$ cat src/rtl/edf_irq_ctrl.sv
// Earliest-deadline-first interrupt controller core.
// Each irq line captures rising edges. A captured edge stamps an absolute deadline
// taken from the local time base. The line with the least signed slack is offered
// to the hart over a valid/ready claim. One claimed irq is tracked until it completes.
module edf_irq_ctrl #(
    parameter int NrInputs  = 32,
    parameter int PrioWidth = 8,
    localparam int IdxWidth = $clog2(NrInputs)
) (
    input  logic                          clk_i,
    input  logic                          rst_i,
    input  logic                          tick_i,
    input  logic [NrInputs-1:0]           irq_i,
    input  logic [NrInputs-1:0]           ie_i,
    input  logic [NrInputs*PrioWidth-1:0] reldl_i,
    output logic                          irq_valid_o,
    input  logic                          irq_ready_i,
    output logic [IdxWidth-1:0]           irq_id_o,
    output logic [PrioWidth-1:0]          irq_slack_o,
    input  logic                          cpl_valid_i,
    input  logic [IdxWidth-1:0]           cpl_id_i,
    output logic                          miss_o,
    output logic                          cpl_err_o
);

    localparam logic signed [PrioWidth-1:0] MostNeg = {1'b1, {(PrioWidth-1){1'b0}}};

    typedef enum logic [1:0] {
        IDLE   = 2'd0,
        OFFER  = 2'd1,
        ACTIVE = 2'd2
    } state_e;

    // A line that has missed its deadline competes with the most urgent possible slack
    function automatic logic signed [PrioWidth-1:0] arb_prio_f(
        input logic signed [PrioWidth-1:0] slack,
        input logic                        missed
    );
        return missed ? MostNeg : slack;
    endfunction

    state_e                        state_q, state_d;
    logic [PrioWidth-1:0]          time_q;
    logic [NrInputs-1:0]           irq_q;
    logic [NrInputs-1:0]           pending_q, pending_d;
    logic [NrInputs-1:0]           miss_q, miss_d;
    logic [PrioWidth-1:0]          dl_q [NrInputs];
    logic signed [PrioWidth-1:0]   slack [NrInputs];
    logic signed [PrioWidth-1:0]   arb_in [NrInputs];
    logic [NrInputs-1:0]           slack_neg;
    logic [NrInputs-1:0]           rise, claim_vec, load_vec, arb_req;
    logic                          claim;
    logic                          arb_valid;
    logic [IdxWidth-1:0]           arb_idx;
    logic signed [PrioWidth-1:0]   arb_prio;
    logic                          latch;
    logic                          irq_valid_q, irq_valid_d;
    logic [IdxWidth-1:0]           id_q, active_q;
    logic signed [PrioWidth-1:0]   slack_q;
    logic                          cpl_err_q, cpl_err_d;

    assign claim = irq_valid_q & irq_ready_i;

    // Per-line slack against the current time and the value seen by the arbiter
    always_comb begin
        for (int i = 0; i < NrInputs; i++) begin
            slack[i]     = dl_q[i] - time_q;
            slack_neg[i] = slack[i][PrioWidth-1];
            arb_in[i]    = arb_prio_f(slack[i], miss_q[i]);
        end
    end

    // Capture, claim and miss bookkeeping; a claim re-arms its line so a coincident edge reloads it
    always_comb begin
        rise      = irq_i & ~irq_q;
        claim_vec = '0;
        if (claim) begin
            claim_vec[id_q] = 1'b1;
        end
        load_vec  = rise & (~pending_q | claim_vec);
        pending_d = (pending_q & ~claim_vec) | load_vec;
        miss_d    = (miss_q | (pending_q & slack_neg)) & ~claim_vec;
        arb_req   = pending_q & ie_i;
    end

    // Smallest signed slack wins; scanning upward with a strict compare favours the lower index
    always_comb begin
        arb_valid = 1'b0;
        arb_idx   = '0;
        arb_prio  = '0;
        for (int i = 0; i < NrInputs; i++) begin
            if (arb_req[i] && (!arb_valid || (arb_in[i] < arb_prio))) begin
                arb_valid = 1'b1;
                arb_idx   = IdxWidth'(i);
                arb_prio  = arb_in[i];
            end
        end
    end

    // Offer/service sequencing and completion checking
    always_comb begin
        state_d     = state_q;
        latch       = 1'b0;
        irq_valid_d = 1'b0;
        cpl_err_d   = cpl_valid_i && !((state_q == ACTIVE) && (cpl_id_i == active_q));
        case (state_q)
            IDLE: begin
                if (arb_valid) begin
                    latch   = 1'b1;
                    state_d = OFFER;
                end
            end
            OFFER: begin
                if (claim) begin
                    state_d = ACTIVE;
                end else begin
                    irq_valid_d = 1'b1;
                end
            end
            ACTIVE: begin
                if (cpl_valid_i && (cpl_id_i == active_q)) begin
                    state_d = IDLE;
                end
            end
            default: state_d = IDLE;
        endcase
    end

    // Time base and per-line pending/deadline/miss state
    always_ff @(posedge clk_i or posedge rst_i) begin
        if (rst_i) begin
            time_q    <= '0;
            irq_q     <= '0;
            pending_q <= '0;
            miss_q    <= '0;
            for (int i = 0; i < NrInputs; i++) begin
                dl_q[i] <= '0;
            end
        end else begin
            if (tick_i) begin
                time_q <= time_q + 1'b1;
            end
            irq_q     <= irq_i;
            pending_q <= pending_d;
            miss_q    <= miss_d;
            for (int i = 0; i < NrInputs; i++) begin
                if (load_vec[i]) begin
                    dl_q[i] <= time_q + reldl_i[i*PrioWidth +: PrioWidth];
                end
            end
        end
    end

    // State register, registered offer outputs and in-service id
    always_ff @(posedge clk_i or posedge rst_i) begin
        if (rst_i) begin
            state_q     <= IDLE;
            irq_valid_q <= 1'b0;
            id_q        <= '0;
            slack_q     <= '0;
            active_q    <= '0;
            cpl_err_q   <= 1'b0;
        end else begin
            state_q     <= state_d;
            irq_valid_q <= irq_valid_d;
            cpl_err_q   <= cpl_err_d;
            if (latch) begin
                id_q    <= arb_idx;
                slack_q <= arb_prio;
            end
            if (claim) begin
                active_q <= id_q;
            end
        end
    end

    assign irq_valid_o = irq_valid_q;
    assign irq_id_o    = id_q;
    assign irq_slack_o = slack_q;
    assign miss_o      = |miss_q;
    assign cpl_err_o   = cpl_err_q;

endmodule

$ cat config.mk
export PLATFORM = asap7
export DESIGN_NAME = edf_irq_ctrl
export DESIGN_NICKNAME = d
export VERILOG_FILES = /design/src/rtl/edf_irq_ctrl.sv
export SDC_FILE = /design/constraint.sdc
export NUM_CORES = 2
export LEC_CHECK = 0
export BUFFER_PORTS_ARGS = -buffer_cell BUFx3_ASAP7_75t_R
export CAP_MARGIN = 20
export CORE_AREA = 1.2 1.2 40.9 41.1
export CORNER = BC
export DETAILED_ROUTE_END_ITERATION = 8
export DIE_AREA = 0 0 42.1 42.3
export GPL_ROUTABILITY_DRIVEN = 1
export PLACE_DENSITY = 0.61
export SETUP_SLACK_MARGIN = 20.0
export SYNTH_ARGS = -nofsm -noshare
export SYNTH_HDL_FRONTEND = slang
export SYNTH_SLANG_ARGS = --single-unit
$ cat constraint.sdc
# times in ps, capacitances in fF
create_clock -name clk_i -period 5430 [get_ports clk_i]
set_clock_uncertainty 15 [all_clocks]
set_input_delay 1629 -clock clk_i [delete_from_list [all_inputs] [get_ports clk_i]]
set_output_delay 1629 -clock clk_i [all_outputs]
set_load 5 [all_outputs]
==> results_dict.tcl <==
set metrics [dict create \
    drt_iter0_drc 1183 \
    p_leak_nw 464.8 \
    htree_levels 1 \
    critPathRequiredTime_ps 5482 \
    dp_cells 5831 \
    initial_utilization_pct 39.84 \
    cts.path.max_buffers 3 \
    place_congestion 0.6148 \
    slowest_stage "AO32x1" \
    synth.distinct_cells 71 \
    synth_area_leader_cell "DFFASRHQNx1" \
    rows 147 \
    cts_tree "done" \
    finish.utilization_pct 44.12 \
    cts_hold_buf 0 \
    num_vias 47980 \
    grt_max_degree 102 \
    synth-compound-area-share_pct 25.41 \
    maxSlewViolCount 0 \
    syn_area_per_cell_sq_um 0.1310 \
    peakVddDrop_v 0.0005336 \
    worst-path-buf-inv 24 \
    tightest_slew_ps 243.3 \
    rsz0062_at_grt "false" \
    multi_input_area_sq_um 434.5 \
    synth_top_area_share_pct 23.10 \
    wl_per_cell_microns 2.966 \
    final.fill_count 8118 \
    synth-xor-area-share_pct 8.102 \
    io_buffers 345 \
    cp_top_family "compound AO/OA/AOI/OAI gates" \
    cts.sinks 382 \
    overflow 0 \
    setup_viol 0 \
    outcome "finished, final reports clean" \
    die_x_microns 42.10 \
    ys.warnings.count 1 \
    dpl_cell_area_sq_um 677.4 \
    min_period_over_period_pct 98.33 \
    synth_area_leaders "DFFASRHQNx1 23%, FAx1 11%, NAND2x1 6.0%" \
    fin_area_sq_um 694.1 \
    synth_top_flop_cell "DFFASRHQNx1" \
    synthAdderAreaFrac_pct 12.75 \
    end_kind "flop" \
    hpwlAfterDp_microns 13840 \
    stdcell_count 5937 \
    ys_top_cells_by_count "625 x INVx1, 429 x NAND2x1, 425 x AND2x2" \
    async_flop_share_pct 100.0 \
    hold_viol 0 \
    numCtsBuffers 23 \
    fin_crit_ps 5339 \
    ys_ff_latch 382 \
    hold_path_class "flop to flop" \
    clk_pin_slew_ps 18 \
    synthCells 4784 \
    synth-simple-area-share_pct 22.72 \
    layout-drive-gt1-share_pct 38.75 \
    cpPeakStageDelay_ps 43 \
    finalNetCount 6218 \
    track_usage_pct 11.50 \
    cp_common_cell "OA211x2" \
    tns_ps 0 \
    yosysSeqAreaShare_pct 23.10 \
    grt_pass1_wl_microns 25550 \
    antennaDiodeCount 0 \
    die-area_sq_mm 0.001781 \
    crit_path_max_fanout 16 \
    io_pins 346 \
    ant_nets 0 \
    r2r_slack_ps 1450 \
    fmax_ghz 0.1873 \
    seq_area_sq_um 144.8 \
    cap_viol_max_count 0 \
    core_sq_mm 0.001573 \
    area_delta_synth_final_pct 10.74 \
    arrival_ps 5391 \
    cts_root_buf "BUFx8" \
    powerDensity_mw_per_mm2 1492 \
    synth_comb_area_leader "compound AO/OA/AOI/OAI gates" \
    path_class "input port to flop" \
    drc_errors 0 \
    postRouteWirelength_microns 17610 \
    finalWorstSetupSlack_ps 90.60 \
    vias_per_cell 8.082 \
    relSlewSlack_pct 23.96 \
    synth_area_sq_um 626.8 \
    grt_pass1_vias 42070 \
    cp-start-kind "input port" \
    synth_most_common_cell "INVx1" \
    pre_cts_ws_ps -69.19 \
    clkLatencyLatePin_ps 84 \
    die_y_microns 42.30 \
    dr.pass1.iters 4 \
]
what timing repair did:
action,in CTS,in global routing
pin swaps,4,28
gates resized for setup,3,15
setup endpoints to repair,9,13
cloned,0,12
setup buffers,2,50
cells by family after synthesis:
group / count (synthesis)
DFF: 382
and+or+nand+nor: 1503
other: 1
buffers and inverters: 834
adders and majority gates: 423
xor gates and xnor gates: 316
AOI/OAI and AO/OA: 1325
layout by cell type, fill, tap and decap left out, types with 49 or more instances in the layout:
master       count
XOR2x2         101
OA21x2         256
AO221x1         64
AND3x1         138
OA211x2        110
MAJx2           87
AO32x1          55
NAND3x1         57
OR2x2           68
AND2x2         424
NOR2x1         126
TIEHIx1        382
AO21x1         285
BUFx3          523
OAI21x1         77
NAND2x1        427
AOI21x1        174
XNOR2x2        208
DFFASRHQNx1    382
OR3x1           49
FAx1           335
INVx1          622
report_power, final:
part           leakage, nW  internal (mW)  switching (mW)  total, mW
sequential            46.8          0.116          0.0250      0.141
combinational          409          0.386           0.423      0.809
clock                 8.83         0.0441          0.0416     0.0857
worst reg2reg max path, delay by kind of cell, from the launching register on:
kind                     cells  stage delay, ps
AO/OA/AOI/OAI              100            2289
AND/OR/NAND/NOR             38             889
buffers and inverters       25             530
adder cells (fa/ha/maj)      2              96
XOR/XNOR                     3              79
flip-flops                   1              76
cell type report:
class / count / share of cell area, %
well taps: 368 / 1.546
multi-input cells: 3577 / 62.60
clock buffers: 32 / 1.199
tie cells: 382 / 2.407
flip-flops and latches: 382 / 20.86
inverters: 634 / 4.050
clock inverters: 9 / 0.1218
repair buffers: 553 / 7.213
per-layer routing:
layer  track usage, %  wire length [microns]
M5              1.980                    490
M7                  0                      0
M3              23.35                   8580
M2              28.21                   6676
M4              2.505                   1845
M6                  0                     15
per-stage QoR:
stage	power, mW	hold slack (ps)
2_1_floorplan	0.8462	24.69
3_3_place_gp	0.9272	26.98
3_5_place_dp	0.9297	26.75
4_1_cts	1.019	22.34
5_1_grt	1.072	25.80
6_report	1.035	25.11
sequential cells by signal, summed over array words and instances (netlist names):
register     flops
active_q         5
cpl_err_o        1
dl_q           256
irq_id_o         5
irq_q           32
irq_slack_o      8
irq_valid_o      1
miss_q          32
pending_q       32
state_q          2
time_q           8
worst paths after layout:
kind | to | cells after the start | start
worst max register to register | irq_id_o[4] | 168 | time_q[1]
max in group asynchronous | miss_q[11] | 4 | rst_i
worst max-delay path | irq_id_o[4] | 166 | ie_i[0]
worst min-delay path | pending_q[27] | 1 | irq_q[27]
worst min register to register | pending_q[27] | 1 | irq_q[27]
min in group asynchronous | dl_q[7] | 2 | rst_i
Note: power is estimated with default switching activity, not from simulation.
